==> src/rtl/i2c_txn_sequencer.sv <==
// Descriptor FIFO and scheduler in front of the I2C master's buffer-load/begin path.
// Define I2C_SEQ_RETRY_EN to reissue failed unchained descriptors after a back-off.
module i2c_txn_sequencer #(
  parameter int DEPTH          = 4,
  parameter int MAX_RETRY      = 3,
  parameter int BACKOFF_CYCLES = 64
) (
  input  logic                   clk,
  input  logic                   n_rst,
  input  logic                   cmd_valid,
  output logic                   cmd_ready,
  input  logic [9:0]             cmd_addr,
  input  logic                   cmd_addr_mode,
  input  logic                   cmd_dir,
  input  logic [7:0]             cmd_count,
  input  logic                   cmd_chain,
  input  logic                   flush,
  input  logic                   ctrl_busy,
  input  logic                   ctrl_complete,
  input  logic                   ctrl_ack_error,
  input  logic                   ctrl_arb_lost,
  output logic                   begin_set,
  output logic [9:0]             cur_addr,
  output logic                   cur_addr_mode,
  output logic                   cur_dir,
  output logic [7:0]             cur_count,
  output logic                   seq_busy,
  output logic                   done_pulse,
  output logic                   fail_pulse,
  output logic [1:0]             fail_code,
  output logic [$clog2(DEPTH):0] queue_level
);
  localparam int AW = $clog2(DEPTH);

  typedef struct packed {
    logic [9:0] addr;
    logic       mode;
    logic       dir;
    logic [7:0] count;
    logic       chain;
  } desc_t;

  typedef enum logic [2:0] {
    IDLE, ISSUE, WAIT_BUSY, ACTIVE, CHAIN_PEND
`ifdef I2C_SEQ_RETRY_EN
    , BACKOFF
`endif
  } state_t;

  desc_t         mem [DEPTH];
  desc_t         head, cur;
  logic [AW-1:0] wr_ptr, rd_ptr;
  logic [AW:0]   level;
  logic          empty, full, push, pop;
  state_t        state, state_n;
  logic          next_pending, no_retry, tracking, finish;
  logic          set_pend, clr_pend, clr_err, advanced, res_done, res_fail;
  logic [1:0]    err_code, err_now, res_code;

  assign empty       = (level == '0);
  assign full        = (level == (AW+1)'(DEPTH));
  assign cmd_ready   = !full && !flush;
  assign push        = cmd_valid && cmd_ready;
  assign head        = mem[rd_ptr];
  assign queue_level = level;
  assign seq_busy    = (state != IDLE) || !empty;
  assign tracking    = (state == WAIT_BUSY) || (state == ACTIVE) || (state == CHAIN_PEND);
  assign {cur_addr, cur_addr_mode, cur_dir, cur_count} = {cur.addr, cur.mode, cur.dir, cur.count};

  always_ff @(posedge clk)
    if (push) mem[wr_ptr] <= '{cmd_addr, cmd_addr_mode, cmd_dir, cmd_count, cmd_chain};

  always_ff @(posedge clk or negedge n_rst)
    if (!n_rst) begin
      wr_ptr <= '0;
      rd_ptr <= '0;
      level  <= '0;
    end else if (flush) begin
      wr_ptr <= '0;
      rd_ptr <= '0;
      level  <= '0;
    end else begin
      if (push) wr_ptr <= wr_ptr + 1'b1;
      if (pop)  rd_ptr <= rd_ptr + 1'b1;
      level <= level + (AW+1)'(push) - (AW+1)'(pop);
    end

  // Arbitration loss outranks NACK, including an error arriving with ctrl_complete.
  always_comb begin
    if (ctrl_arb_lost || err_code == 2'd2)       err_now = 2'd2;
    else if (ctrl_ack_error || err_code == 2'd1) err_now = 2'd1;
    else                                         err_now = 2'd0;
  end

`ifdef I2C_SEQ_RETRY_EN
  localparam int RW = ($clog2(MAX_RETRY+1) < 2) ? 2 : $clog2(MAX_RETRY+1);
  localparam int BW = $clog2(BACKOFF_CYCLES+1);
  logic [RW-1:0] retry_cnt;
  logic [BW-1:0] bo_cnt;
  logic          retry_inc;

  always_ff @(posedge clk or negedge n_rst)
    if (!n_rst) begin
      retry_cnt <= '0;
      bo_cnt    <= '0;
    end else begin
      if (pop)            retry_cnt <= '0;
      else if (retry_inc) retry_cnt <= retry_cnt + 1'b1;
      bo_cnt <= (state == BACKOFF) ? bo_cnt + 1'b1 : '0;
    end
`else
  logic unused_cfg;
  assign unused_cfg = ^{MAX_RETRY[0], BACKOFF_CYCLES[0]};
`endif

  always_comb begin
    state_n   = state;
    pop       = 1'b0;
    begin_set = 1'b0;
    set_pend  = 1'b0;
    clr_pend  = 1'b0;
    clr_err   = 1'b0;
    advanced  = 1'b0;
    finish    = 1'b0;
    res_done  = 1'b0;
    res_fail  = 1'b0;
    res_code  = 2'd0;
`ifdef I2C_SEQ_RETRY_EN
    retry_inc = 1'b0;
`endif
    case (state)
      IDLE: if (!empty && !flush) begin
        pop     = 1'b1;
        state_n = ISSUE;
      end
      ISSUE: begin
        begin_set = 1'b1;
        clr_err   = 1'b1;
        state_n   = WAIT_BUSY;
      end
      WAIT_BUSY: if (ctrl_busy) state_n = cur.chain ? CHAIN_PEND : ACTIVE;
      // Completion before a follower arrives ends the chain as if unchained.
      CHAIN_PEND:
        if (ctrl_complete) finish = 1'b1;
        else if (!empty && !flush) begin
          begin_set = 1'b1;
          set_pend  = 1'b1;
          state_n   = ACTIVE;
        end
      ACTIVE: if (ctrl_complete) finish = 1'b1;
`ifdef I2C_SEQ_RETRY_EN
      BACKOFF: if (bo_cnt == BW'(BACKOFF_CYCLES-1)) state_n = ISSUE;
`endif
      default: state_n = IDLE;
    endcase

    if (finish) begin
      state_n  = IDLE;
      res_done = (err_now == 2'd0);
      res_fail = (err_now != 2'd0);
      res_code = err_now;
      if (next_pending) begin
        clr_pend = 1'b1;
        // Master already began the follower; load it now for its LOAD_BUFFER.
        if (!empty && !flush) begin
          pop      = 1'b1;
          advanced = 1'b1;
          clr_err  = 1'b1;
          state_n  = head.chain ? CHAIN_PEND : WAIT_BUSY;
        end
      end
`ifdef I2C_SEQ_RETRY_EN
      else if (res_fail && !no_retry) begin
        if (retry_cnt < RW'(MAX_RETRY)) begin
          retry_inc = 1'b1;
          res_fail  = 1'b0;
          state_n   = BACKOFF;
        end else begin
          res_code = 2'd3;
        end
      end
`endif
    end
  end

  always_ff @(posedge clk or negedge n_rst)
    if (!n_rst) begin
      state        <= IDLE;
      cur          <= '0;
      next_pending <= 1'b0;
      no_retry     <= 1'b0;
      err_code     <= 2'd0;
      done_pulse   <= 1'b0;
      fail_pulse   <= 1'b0;
      fail_code    <= 2'd0;
    end else begin
      state <= state_n;
      if (pop) begin
        cur      <= head;
        no_retry <= advanced;
      end
      if (set_pend)      next_pending <= 1'b1;
      else if (clr_pend) next_pending <= 1'b0;
      if (clr_err)       err_code <= 2'd0;
      else if (tracking) err_code <= err_now;
      done_pulse <= res_done;
      fail_pulse <= res_fail;
      fail_code  <= res_fail ? res_code : 2'd0;
    end
endmodule

==> config.mk <==
export PLATFORM = ihp-sg13g2
export DESIGN_NAME = i2c_txn_sequencer
export DESIGN_NICKNAME = d
export VERILOG_FILES = /design/src/rtl/i2c_txn_sequencer.sv
export SDC_FILE = /design/constraint.sdc
export NUM_CORES = 1
export LEC_CHECK = 0
export CORE_UTILIZATION = 37
export DETAILED_ROUTE_END_ITERATION = 7
export DONT_BUFFER_PORTS = 1
export GPL_TIMING_DRIVEN = 0
export PLACE_DENSITY_LB_ADDON = 0.12
export SLEW_MARGIN = 20
export SYNTH_ARGS = -nofsm -noshare
export SYNTH_HDL_FRONTEND = slang
export SYNTH_SLANG_ARGS = --single-unit
==> constraint.sdc <==
create_clock -name clk -period 1.7 [get_ports clk]
set_input_delay 0.425 -clock clk [delete_from_list [all_inputs] [get_ports clk]]
set_output_delay 0.425 -clock clk [all_outputs]
set_load 0.005 [all_outputs]
# [Word-level counts from Yosys, hierarchy flattened]
# Memories as Yosys holds them, arrays and structs flattened.
# Cells that the tools add are included.
[op_classes] n_mul=0 n_div=0 n_bitwise=0 n_reduce_logical=22 n_lt_le_gt_ge=0 n_shift=0 n_mux=43 eq_ne=12 n_addsub=4
[ops] cell="$mux 3" n=10
[ops] cell="$mux 1" n=22
[ops] cell="$mux 2" n=9
[ops] cell="$pmux 3 s5" n=1
[ops] cell="$reduce_bool 2->1" n=5
[ops] cell="$ne 3x3->1 const B" n=3
[ops] cell="$eq 3x2->1 const B" n=2
[ops] cell="$eq 3x3->1 const B" n=2
[ops] cell="$logic_not 3->1" n=2
[ops] cell="$logic_or 1x1->1" n=5
[ops] cell="$reduce_and 5->1" n=1
[ops] cell="$add 2x1->2 const B" n=2
[ops] cell="$add 3x1->3" n=1
[ops] cell="$eq 3x1->1 const B" n=1
[ops] cell="$logic_and 1x1->1" n=3
[ops] cell="$logic_not 1->1" n=3
[ops] cell="$ne 3x2->1 const B" n=1
[ops] cell="$reduce_bool 3->1" n=1
[ops] cell="$sub 3x1->3" n=1
[ops] cell="$eq 2x1->1 const B" n=1
[ops] cell="$eq 2x2->1 const B" n=1
[ops] cell="$logic_not 2->1" n=1
[ops] cell="$ne 2x2->1 const B" n=1
[ops] cell="$pmux 1 s2" n=1
[ops] cell="$reduce_or 2->1" n=1
[word_totals] ram_bits=84 latchBits=0 inputBits=29 output_inout_bits=30 mem_count=1 ff_bits=38 mem_bits_ro=0
[memory_table] memory="mem" depth=4 width=21 rd=1 rd_ports_with_merged_regs=0 write_ports=1 line="50" text="desc_t mem [DEPTH];"

# [Longest topological paths before layout]
# Gate-level depths: netlist of the first run.
[logic_depth] ltp_word=10 depth_mapped=9 mapped_depth_nobuf=6

# [Worst setup path after synthesis of the first run]
# OpenSTA, ideal clock, no wires.
[synth_path] path_kind="input port to flip-flop" start="in ctrl_complete" end="reg level[1], in the netlist queue_level[1]" setup_ns=0.120 path_buffers=2 slack_ns=0.331 cell_stages=8 required_time_ns=1.580 t_arrival_ns=1.249 path_cell_list="buf_1 > nand2_1 > a21oi_1 > o21ai_1 > buf_8 > mux2_1 > xnor2_1 > nor2_2"
[synth_between] elab_chain_cells=5
[synth_rtl] item="from (decl)" line="19" text="input logic ctrl_complete,"
[synth_rtl] item="$mux 1" line="144, 150"
[synth_rtl] item="$mux 1"
[synth_rtl] item="$mux 1" line="157" text="if (finish) begin"
[synth_rtl] item="$sub 3x1->3" line="85" text="level <= level + (AW+1)'(push) - (AW+1)'(pop);"
[synth_rtl] item="$mux 3" line="78" text="end else if (flush) begin"
[synth_rtl] item="to (signal assigned)" line="85"
[synth_rtl] item="to (decl)" line="53" text="logic [AW:0] level;"
# No other way between the ends.
# A chain may end at the register's enable or synchronous reset.

# [Worst setup path in the final report of the first run]
[layout_path] start="reg state[1]" end="reg cur (netlist bit cur_addr[7])"
[layout_between] elab_chain_cells=5 elab_cells_between_ends=9 cone_classes="eq/ne: 2; mux: 5; reduce/logical: 2"
[layout_rtl] item="from (decl)" line="55" text="state_t state, state_n;"
[layout_rtl] item="from (signal assigned)" line="197" text="state <= state_n;"
[layout_rtl] item="$logic_not 3->1" line="131" text="case (state)"
[layout_rtl] item="$mux 1" line="131"
[layout_rtl] item="$mux 1" line="165" text="if (!empty && !flush) begin"
[layout_rtl] item="$mux 1" line="162" text="if (next_pending) begin"
[layout_rtl] item="$mux 1 *" line="157"
[layout_rtl] item="to (signal assigned)" line="189" text="cur <= '0;"
[layout_rtl] item="to (signal assigned)" line="199" text="cur <= head;"
[layout_rtl] item="to (decl)" line="51" text="desc_t head, cur;"
# Mark *: on every way between the ends. The rest lies on a longest branch, timed or not.

==> results of run 1 <==
[power by group]
part	internal, mW	total [mW]	switching (mW)
sequential	5.20	5.54	0.341
combinational	1.12	1.76	0.643
clock	2.79	3.90	1.11
total	9.11	11.2	2.09
[cells in the mapped netlist]
| library cell | count |
|---|---|
| nand2_2 | 1 |
| inv_1 | 11 |
| dfrbpq_1 | 122 |
| nor2b_2 | 1 |
| nor2_1 | 18 |
| nand3b_1 | 3 |
| nor3_2 | 1 |
| nand2b_2 | 1 |
| and2_1 | 4 |
| xnor2_1 | 5 |
| buf_4 | 8 |
| a21oi_1 | 7 |
| buf_2 | 5 |
| and4_1 | 1 |
| buf_1 | 30 |
| mux4_1 | 21 |
| tiehi | 1 |
| nand3_1 | 5 |
| or2_1 | 2 |
| nand2b_1 | 2 |
| a221oi_1 | 2 |
| a21o_1 | 3 |
| buf_16 | 1 |
| nand4_1 | 2 |
| nor3_1 | 5 |
| a22oi_1 | 6 |
| mux2_1 | 108 |
| buf_8 | 2 |
| nor2_2 | 3 |
| nor2b_1 | 3 |
| nand2_1 | 9 |
| o21ai_1 | 12 |
| a21oi_2 | 1 |
[cell families after synthesis]
kind of cell / count (synthesis)
XOR/XNOR: 5
buffers and inverters: 57
AO/OA/AOI/OAI: 31
AND/OR/NAND/NOR: 61
flip-flops: 122
multiplexers: 129
other: 1
[registers in the layout, summed over array words and instances, names as in the netlist]
| signal | flops |
|---|---|
| mem | 84 |
| cur_addr | 10 |
| cur_count | 8 |
| queue_level | 3 |
| state | 3 |
| err_code | 2 |
| fail_code | 2 |
| rd_ptr | 2 |
| wr_ptr | 2 |
| cur | 1 |
| cur_addr_mode | 1 |
| cur_dir | 1 |
| done_pulse | 1 |
| fail_pulse | 1 |
| next_pending | 1 |
[metrics by stage]
stage | utilization | setup slack [ps] | total power [mW]
2_1_floorplan | - | 331 | 6.92
3_3_place_gp | 0.402 | 172 | 7.28
3_5_place_dp | 0.407 | -470 | 7.34
4_1_cts | 0.466 | 34.9 | 11.3
5_1_grt | 0.467 | 0.352 | 11.7
6_report | 0.467 | 110 | 11.2
[critical path, delay by kind of cell, from the launching register on]
| family | cells | cell delay [ps] |
|---|---|---|
| and+or+nand+nor | 1 | 80 |
| buffers and inverters | 7 | 790 |
| muxes | 1 | 160 |
| AOI/OAI and AO/OA | 2 | 230 |
| DFF | 1 | 210 |
[layout make-up]
class	count	share of cell area
Sequential cell	122	0.475
Tie cell	84	0.0484
Timing Repair Buffer	24	0.0174
Buffer	46	0.0375
Multi-Input combinational cell	226	0.295
Clock inverter	6	0.00260
Clock buffer	49	0.120
Inverter	11	0.00490
[per-layer routing]
metal   share of wire  wire [um]
Metal5              0          0
Metal4          0.017        312
Metal3           0.45       8020
Metal2           0.53       9550
[what timing repair did]
item,4_1_cts,5_1_grt
pin swaps,1,2
setup buffers,1,3
endpoints found under the setup margin,20,17
resized for setup,10,3
gates cloned,0,0
[worst paths after layout]
path,from,endpoint,cells after the start
max reg2reg,state[1]$_DFFE_PN0P_,cur_addr[7]$_DFFE_PN0P_,11
min,n_rst,cur_count[2]$_DFFE_PN0P_,0
min reg2reg,cur_addr[4]$_DFFE_PN0P_,cur_addr[4]$_DFFE_PN0P_,1
max,state[1]$_DFFE_PN0P_,cur_addr[7]$_DFFE_PN0P_,11
max in group asynchronous,n_rst,fail_pulse$_DFF_PN0_,0
min in group clk,cmd_count[6],mem[3][7]$_DFFE_PP_,1
==> flow_metrics.py, run 1 <==
metrics = {
    "status": {
        "status": "finished with violations",
        "violations": "max-fanout violations",
    },
    "final_layout": {
        "final_common_cell": "dfrbpq_1",
        "antenna-diode-count": 0,
        "drive_above_1_share": 0.143,
        "final_cell_area_um2": 12600,
        "finish.net_count": 593,
        "fillerInstances": 1491,
        "mostFrequentLayoutCells": "dfrbpq_1, mux2_1, tiehi, buf_1, buf_8",
        "layout.cells.non_filler": 568,
        "multi_input_comb_area_um2": 3710,
        "area_delta_synth_final_pct": 23.2,
        "seq_area_um2": 5980,
    },
    "drt": {
        "vias_per_cell": 6.00,
        "initialDrtViolationCount": 114,
        "count_of_unresolved_drc_violations_after_routing": 0,
        "drt.antenna.violating_nets": 0,
        "finalWirelength_um": 17900,
        "vias": 3408,
        "number_of_iterations_in_the_first_detailed_routing_pass": 4,
        "route.detailed.wl_per_inst_um": 31.5,
    },
    "sta": {
        "slew_headroom": 0.807,
        "rsz0062_at_grt": "no",
        "post-route-period-util": 0.935,
        "setup_viol_count_final": 0,
        "whs_ps": 160,
        "fmax_ghz": 0.629,
        "total_negative_slack_for_setup_checks_ps": 0,
        "final_period_minus_worst_setup_slack_ps": 1590,
        "final_hold_violations": 0,
        "timing.clock.skew_ps": 5.16,
        "number_of_max_fanout_violations_in_the_final_report": 1,
        "measured_slew_at_the_worst_slew_check_pin_ps": 484,
        "pins_over_their_slew_limit": 0,
    },
    "placed_design": {
        "buffer_ports.inserted": 0,
        "dp_hpwl_um": 12600,
        "place_inst": 509,
        "dpl-instance-area_um2": 11000,
        "rd_place_congestion": 0.466,
    },
    "pwr": {
        "vdd.ir_drop.worst_mv": 15.5,
        "power.density_cell_area_nw_per_um2": 891,
        "static_power_due_to_leakage_nw": 992,
    },
    "synthesis": {
        "synth_seq_area_share": 0.585,
        "synth_simple_gate_area_share": 0.0536,
        "netlist_top_cells_area": "dfrbpq_1, mux2_1, mux4_1, buf_1, nor2_1",
        "synth_compound_gate_area_share": 0.0312,
        "yosysWarningCount": 1,
        "synth_seq_cells": 122,
        "synth.mux.area_fraction": 0.270,
        "dominant_combinational_cell_family_by_area_after_synthesis": "multiplexers",
        "synth.top_cell.area_share": 0.585,
        "netlist_instances": 406,
        "synth.lib_cells_used.distinct": 33,
        "synthXorXnorAreaFrac": 0.00710,
        "synth.largest_area_cell": "dfrbpq_1",
        "syn_area_per_cell_um2": 25.2,
        "synth.cell_area_um2": 10200,
    },
    "setup_path": {
        "reg2reg_slack_ps": 110,
        "setup.worst_path.end_class": "register",
        "criticalPathCategory": "register to register",
        "timing.critical_path.required_ps": 1950,
        "crit_slowest_cell": "dfrbpq_1",
        "timing.critical_path.cells": "buf_16 -> buf_2 -> or2_1 -> buf_1 -> a21oi_1 -> o21ai_1 -> buf_8 -> buf_4 -> buf_4 -> buf_8 -> mux2_1",
        "worstPathMaxFanout": 8,
        "max_stage_delay_ps": 210,
        "timing.critical_path.from_type": "register",
        "cp.arrival_ps": 1840,
    },
    "grt": {
        "pin_count_of_the_biggest_net_entering_global_routing": 39,
        "grt_busiest_layer": "Metal2",
        "number_of_global_route_vias_before_repair": 3672,
        "grt_overflow_total": 0,
        "grt.metal2_usage": 0.152,
        "grt_antenna_before_repair": 0,
        "global_route.usage.total": 0.0617,
        "grt.metal3_usage": 0.100,
        "grt.metal4_usage": 0,
        "global_route_wire_length_before_repair_um": 27000,
    },
    "run": {
        "drv.max_cap_violation_count": 0,
    },
    "clocking": {
        "cts_tree": "done",
        "cts_num_sinks": 122,
        "clock_tree.htree_level_count": 5,
        "max-clock-path-buffers": 3,
        "holdBufCountCts": 0,
        "clk_slew_on_worst_s_h_paths_ps": 20,
        "clock_tree.root_cell": "buf_8",
        "clk_latency_ps": 370,
        "cts-buffers-inserted": 49,
    },
    "floorplanning": {
        "num_tap_cells": 0,
        "floorplan.initialDensity": 0.380,
        "number_of_rows_in_the_core_area": 43,
        "floorplan.die.width_um": 201,
        "dieArea_um2": 40500,
        "fp.dieH_um": 201,
        "num_io_pins": 59,
        "fp.coreArea_um2": 26900,
    },
    "worst_hold_path": {
        "worst_hold_path_type": "primary input to async pin",
    },
}
Power figures use the tool's default switching activity.
==> run 2, diff against run 1 <==
- CORE_UTILIZATION: 37 -> 32
==> flow_metrics.py, run 2 (same netlist as run 1, synthesis figures left out) <==
metrics = {
    "status": {
        "status": "finished with violations",
        "violations": "max-fanout violations",
    },
    "worst_hold_path": {
        "worst_hold_path_type": "primary input to async pin",
    },
    "sta": {
        "rsz0062_at_grt": "yes",
        "fmax_ghz": 0.634,
        "final_period_minus_worst_setup_slack_ps": 1580,
        "finalWorstSetupSlack_ps": 122,
        "slew_headroom": 0.805,
        "measured_slew_at_the_worst_slew_check_pin_ps": 490,
        "final_hold_violations": 0,
        "number_of_max_fanout_violations_in_the_final_report": 1,
        "post-route-period-util": 0.929,
        "timing.clock.skew_ps": 18.5,
        "setup_viol_count_final": 0,
        "pins_over_their_slew_limit": 0,
    },
    "floorplanning": {
        "floorplan.die.width_um": 214,
        "fp.coreArea_um2": 31000,
        "number_of_rows_in_the_core_area": 46,
        "floorplan.initialDensity": 0.330,
        "fp.dieH_um": 214,
        "num_io_pins": 59,
        "num_tap_cells": 0,
        "dieArea_um2": 45700,
    },
    "setup_path": {
        "timing.critical_path.cells": "buf_16 -> buf_4 -> nor2b_2 -> and4_1 -> o21ai_1 -> buf_1 -> buf_1 -> buf_1 -> buf_1 -> buf_1 -> buf_1 -> mux2_1 -> a221oi_1 -> nor2_1",
        "crit_slowest_cell": "dfrbpq_2",
        "timing.critical_path.from_type": "register",
        "setup.worst_path.end_class": "register",
        "critical-path-top-cell-by-count": "buf_1",
        "worstPathMaxFanout": 8,
        "cp.arrival_ps": 1830,
        "timing.critical_path.required_ps": 1950,
        "max_stage_delay_ps": 200,
        "criticalPathCategory": "register to register",
    },
    "clocking": {
        "cts_num_sinks": 122,
        "max-clock-path-buffers": 3,
        "clock_tree.htree_level_count": 5,
        "clock_tree.root_cell": "buf_8",
        "cts_tree": "done",
        "holdBufCountCts": 0,
        "cts-buffers-inserted": 49,
        "clk_slew_on_worst_s_h_paths_ps": 20,
        "clk_latency_ps": 380,
    },
    "final_layout": {
        "largest_register_by_flop_count": "mem",
        "multi_input_comb_area_um2": 3710,
        "mostFrequentLayoutCells": "dfrbpq_1, mux2_1, tiehi, buf_1, buf_8",
        "seq_area_um2": 5980,
        "largest_reg_flops": 84,
        "final_common_cell": "dfrbpq_1",
        "fillerInstances": 1830,
        "antenna-diode-count": 0,
        "drive_above_1_share": 0.154,
        "final_cell_area_um2": 12600,
        "area_delta_synth_final_pct": 23.7,
        "finish.net_count": 596,
    },
    "placed_design": {
        "dp_hpwl_um": 13000,
        "buffer_ports.inserted": 0,
        "dpl_worst_slack_ps": -453,
        "dpl-instance-area_um2": 11000,
        "rd_place_congestion": 0.462,
    },
    "drt": {
        "vias_per_cell": 5.85,
        "finalWirelength_um": 18300,
        "vias": 3341,
        "count_of_unresolved_drc_violations_after_routing": 0,
        "drt.antenna.violating_nets": 0,
        "initialDrtViolationCount": 125,
        "number_of_iterations_in_the_first_detailed_routing_pass": 4,
        "route.detailed.wl_per_inst_um": 32.1,
    },
    "grt": {
        "grt_overflow_total": 0,
        "pin_count_of_the_biggest_net_entering_global_routing": 39,
        "global_route.usage.total": 0.0560,
        "grt_busiest_layer": "Metal2",
        "grt.metal2_usage": 0.134,
        "grt_antenna_before_repair": 0,
        "number_of_global_route_vias_before_repair": 3753,
        "grt.metal3_usage": 0.0938,
        "grt.metal4_usage": 0,
        "global_route_wire_length_before_repair_um": 27600,
    },
    "pwr": {
        "power.density_cell_area_nw_per_um2": 889,
        "static_power_due_to_leakage_nw": 1240,
        "vdd.ir_drop.worst_mv": 5.06,
    },
    "run": {
        "drv.max_cap_violation_count": 0,
    },
}
==> run 2: cell count changes in the layout (fill, tap and decap cells not counted), sizes merged <==
| cell | delta |
|---|---|
| buf | +3 |
==> run 2: stage by stage <==
step | utilization | total power, mW | hold WS [ps] | std cells | TNS (ps)
CTS | 0.406 | 11.3 | 151 | 571 | 0
floorplan | - | 6.92 | 283 | 489 | 0
detailed placement | 0.354 | 7.34 | 308 | 509 | -7050
global route | 0.408 | 11.7 | 83.6 | 571 | -10.3
global placement | 0.349 | 7.29 | 306 | 489 | 0
finish | 0.408 | 11.2 | 148 | 571 | 0
==> run 2: worst paths after layout <==
| check | start | end | slack, ps | depth (start not counted) |
|---|---|---|---|---|
| worst max-delay path | state[1]$_DFFE_PN0P_ | queue_level[2]$_DFF_PN0_ | 120 | 14 |
| worst min-delay path | n_rst | fail_code[1]$_DFF_PN0_ | 150 | 0 |
| worst max register to register | state[1]$_DFFE_PN0P_ | queue_level[2]$_DFF_PN0_ | 120 | 14 |
| worst min register to register | cur_addr[1]$_DFFE_PN0P_ | cur_addr[1]$_DFFE_PN0P_ | 310 | 1 |
| max in group asynchronous | n_rst | cur_count[7]$_DFFE_PN0P_ | 1500 | 0 |
| min in group clk | cmd_count[0] | mem[3][1]$_DFFE_PP_ | 180 | 1 |
==> run 2: area by class of cell <==
cell class / count / area share
clock buffer: 49 / 0.119
inverter: 11 / 0.00517
clock inverter: 6 / 0.00259
sequential: 122 / 0.473
buffer: 45 / 0.0368
timing repair buffer: 28 / 0.0213
multi-input combinational: 226 / 0.294
tie: 84 / 0.0483
==> run 2: layer usage <==
layer | wire length [um] | part of all wire
Metal2 | 9750 | 0.53
Metal3 | 8460 | 0.46
Metal4 | 110 | 0.0060
Metal5 | 0 | 0
==> run 2: critical path: cells and delay by family, from the launching register on <==
| kind | cells | cell delay [ps] |
|---|---|---|
| muxes | 1 | 120 |
| and+or+nand+nor | 3 | 340 |
| DFF | 1 | 200 |
| AOI/OAI and AO/OA | 2 | 210 |
| buffers and inverters | 8 | 580 |
==> run 2: power breakdown <==
part	total, mW	internal [mW]	switching [mW]
Sequential	5.54	5.20	0.337
Combinational	1.80	1.14	0.664
Clock	3.89	2.79	1.09
==> run 2: timing repair <==
action                                  CTS  global route
setup buffers                             7             1
resized for setup                        10            12
endpoints found under the setup margin   20            42
pin swaps                                 1             1
==> run 3, diff against run 2 <==
- BUFFER_PORTS_ARGS: not set -> -buffer_cell sg13g2_buf_2
- DONT_BUFFER_PORTS: 1 -> not set
==> flow_metrics.py, run 3 (same netlist as run 1, synthesis figures left out) <==
metrics = {
    "status": {
        "status": "finished with violations",
        "violations": "max-fanout violations",
    },
    "floorplanning": {
        "dieArea_um2": 45700,
        "fp.coreArea_um2": 31000,
        "fp.dieH_um": 214,
        "num_io_pins": 59,
        "floorplan.die.width_um": 214,
        "number_of_rows_in_the_core_area": 46,
        "floorplan.initialDensity": 0.330,
        "num_tap_cells": 0,
    },
    "pwr": {
        "design_power_total_mw": 11.4,
        "power.density_cell_area_nw_per_um2": 868,
        "comb_power_share": 0.177,
        "power_switching_share": 0.188,
        "power.share.clock": 0.340,
        "total_switching_power_mw": 2.15,
        "power_frac_seq": 0.483,
        "intPower_mw": 9.27,
        "vdd.ir_drop.worst_mv": 17.8,
        "static_power_due_to_leakage_nw": 1210,
    },
    "final_layout": {
        "drive_above_1_share": 0.217,
        "largest_reg_flops": 84,
        "largest_register_by_flop_count": "mem",
        "area_delta_synth_final_pct": 28.8,
        "final_common_cell": "dfrbpq_1",
        "antenna-diode-count": 0,
        "finish.net_count": 660,
        "mostFrequentLayoutCells": "dfrbpq_1, mux2_1, tiehi, buf_2, buf_1",
    },
    "setup_path": {
        "criticalPathCategory": "register to register",
        "worstPathMaxFanout": 8,
        "cp.arrival_ps": 1850,
        "timing.critical_path.from_type": "register",
        "r2r-start": "state[1]$_DFFE_PN0P_",
        "worst_r2r_endpoint": "queue_level[2]$_DFF_PN0_",
        "setup.worst_path.end_class": "register",
        "timing.critical_path.required_ps": 1940,
        "reg2reg_slack_ps": 90,
        "reg2reg_depth": 13,
    },
    "sta": {
        "final_hold_violations": 0,
        "pins_over_their_slew_limit": 0,
        "timing.clock.skew_ps": 3.93,
        "fmax_ghz": 0.621,
        "final_period_minus_worst_setup_slack_ps": 1610,
        "setup_viol_count_final": 0,
        "rsz0062_at_grt": "yes",
        "number_of_max_fanout_violations_in_the_final_report": 1,
        "whs_ps": 274,
        "measured_slew_at_the_worst_slew_check_pin_ps": 455,
        "slew_headroom": 0.819,
        "post-route-period-util": 0.948,
        "total_negative_slack_for_setup_checks_ps": 0,
    },
    "drt": {
        "vias": 3543,
        "number_of_iterations_in_the_first_detailed_routing_pass": 4,
        "vias_per_cell": 5.58,
        "count_of_unresolved_drc_violations_after_routing": 0,
        "initialDrtViolationCount": 135,
        "drt.antenna.violating_nets": 0,
        "route.detailed.wl_per_inst_um": 29.6,
        "finalWirelength_um": 18800,
    },
    "clocking": {
        "clk_slew_on_worst_s_h_paths_ps": 20,
        "cts-buffers-inserted": 49,
        "max-clock-path-buffers": 3,
        "cts_tree": "done",
        "clock_tree.htree_level_count": 5,
        "clk_latency_ps": 370,
        "cts_num_sinks": 122,
        "clock_tree.root_cell": "buf_8",
    },
    "grt": {
        "pin_count_of_the_biggest_net_entering_global_routing": 17,
        "global_route.usage.total": 0.0571,
        "global_route_wire_length_before_repair_um": 28600,
        "grt_overflow_total": 0,
        "number_of_global_route_vias_before_repair": 3998,
        "grt_antenna_before_repair": 0,
    },
    "run": {
        "drv.max_cap_violation_count": 0,
    },
    "worst_hold_path": {
        "worst_hold_path_type": "primary input to register",
        "min_path_cells": 2,
        "min-delay-start": "cmd_count[5]",
        "worst_hold_path.endpoint": "mem[1][6]$_DFFE_PP_",
    },
    "placed_design": {
        "dp_hpwl_um": 13600,
        "rd_place_congestion": 0.464,
        "buffer_ports.inserted": 57,
    },
}
==> run 3: changes by cell type in the layout (fill, tap and decap cells not counted) <==
cell    delta
buf_1     +13
buf_2     +53
buf_8      -2
nor2_1     +1
nor2_2     -1
==> run 3: layout make-up <==
type | instances | area (um2)
Sequential cell | 122 | 5980
Fill cell | 1827 | 17800
Tie cell | 84 | 610
Multi-Input combinational cell | 226 | 3710
Clock inverter | 6 | 32.7
Clock buffer | 49 | 1500
Inverter | 11 | 65.3
Buffer | 45 | 464
Timing Repair Buffer | 92 | 797
==> run 3: how the worst max path moves through the flow <==
| stage | endpoint | start |
|---|---|---|
| 2_1_floorplan | queue_level[1]$_DFF_PN0_ | ctrl_complete |
| 3_3_place_gp | begin_set | flush |
| 3_5_place_dp | cur_count[5]$_DFFE_PN0P_ | ctrl_complete |
| 4_1_cts | begin_set | state[2]$_DFFE_PN0P_ |
| 5_1_grt | queue_level[2]$_DFF_PN0_ | state[1]$_DFFE_PN0P_ |
| 6_report | queue_level[2]$_DFF_PN0_ | state[1]$_DFFE_PN0P_ |
==> run 3: power groups by stage <==
stage / combinational (mW) / clock [mW] / sequential (mW)
6_report: 2.02 / 3.88 / 5.52
5_1_grt: 2.22 / 4.08 / 5.60
4_1_cts: 2.05 / 3.94 / 5.53
3_5_place_dp: 2.01 / 0 / 5.56
3_3_place_gp: 1.96 / 0 / 5.54
2_1_floorplan: 1.47 / 0 / 5.44
==> run 3: critical path, cell delays in order, from the launching register on <==
cell	delay, ps
dfrbpq_2	200
buf_16	70
buf_2	110
nor2b_2	150
and4_1	180
o21ai_1	110
buf_1	100
buf_1	60
buf_1	60
buf_1	60
buf_1	70
mux2_1	120
a221oi_1	140
nor2_1	60
==> run 3: what timing repair did <==
action,CTS,global route
setup endpoints to repair,18,10
hold buffers,0,0
setup buffers,5,4
pin swaps,2,2
gates resized for setup,9,3
==> run 3: per-stage QoR <==
| step | util | cells | area, um2 | worst slack, ps |
|---|---|---|---|---|
| floorplan | - | 489 | 10800 | 331 |
| global placement | 0.366 | 546 | 11300 | 82.3 |
| detailed placement | 0.372 | 572 | 11500 | -421 |
| CTS | 0.424 | 632 | 13100 | 9.13 |
| global route | 0.425 | 635 | 13200 | -14.0 |
| finish | 0.425 | 635 | 13200 | 88.8 |
==> run 3: routing by layer <==
layer | global-route usage | routed length (um)
Metal2 | 0.136 | 9950
Metal3 | 0.0958 | 8700
Metal5 | 0 | 0
Metal4 | 0 | 140
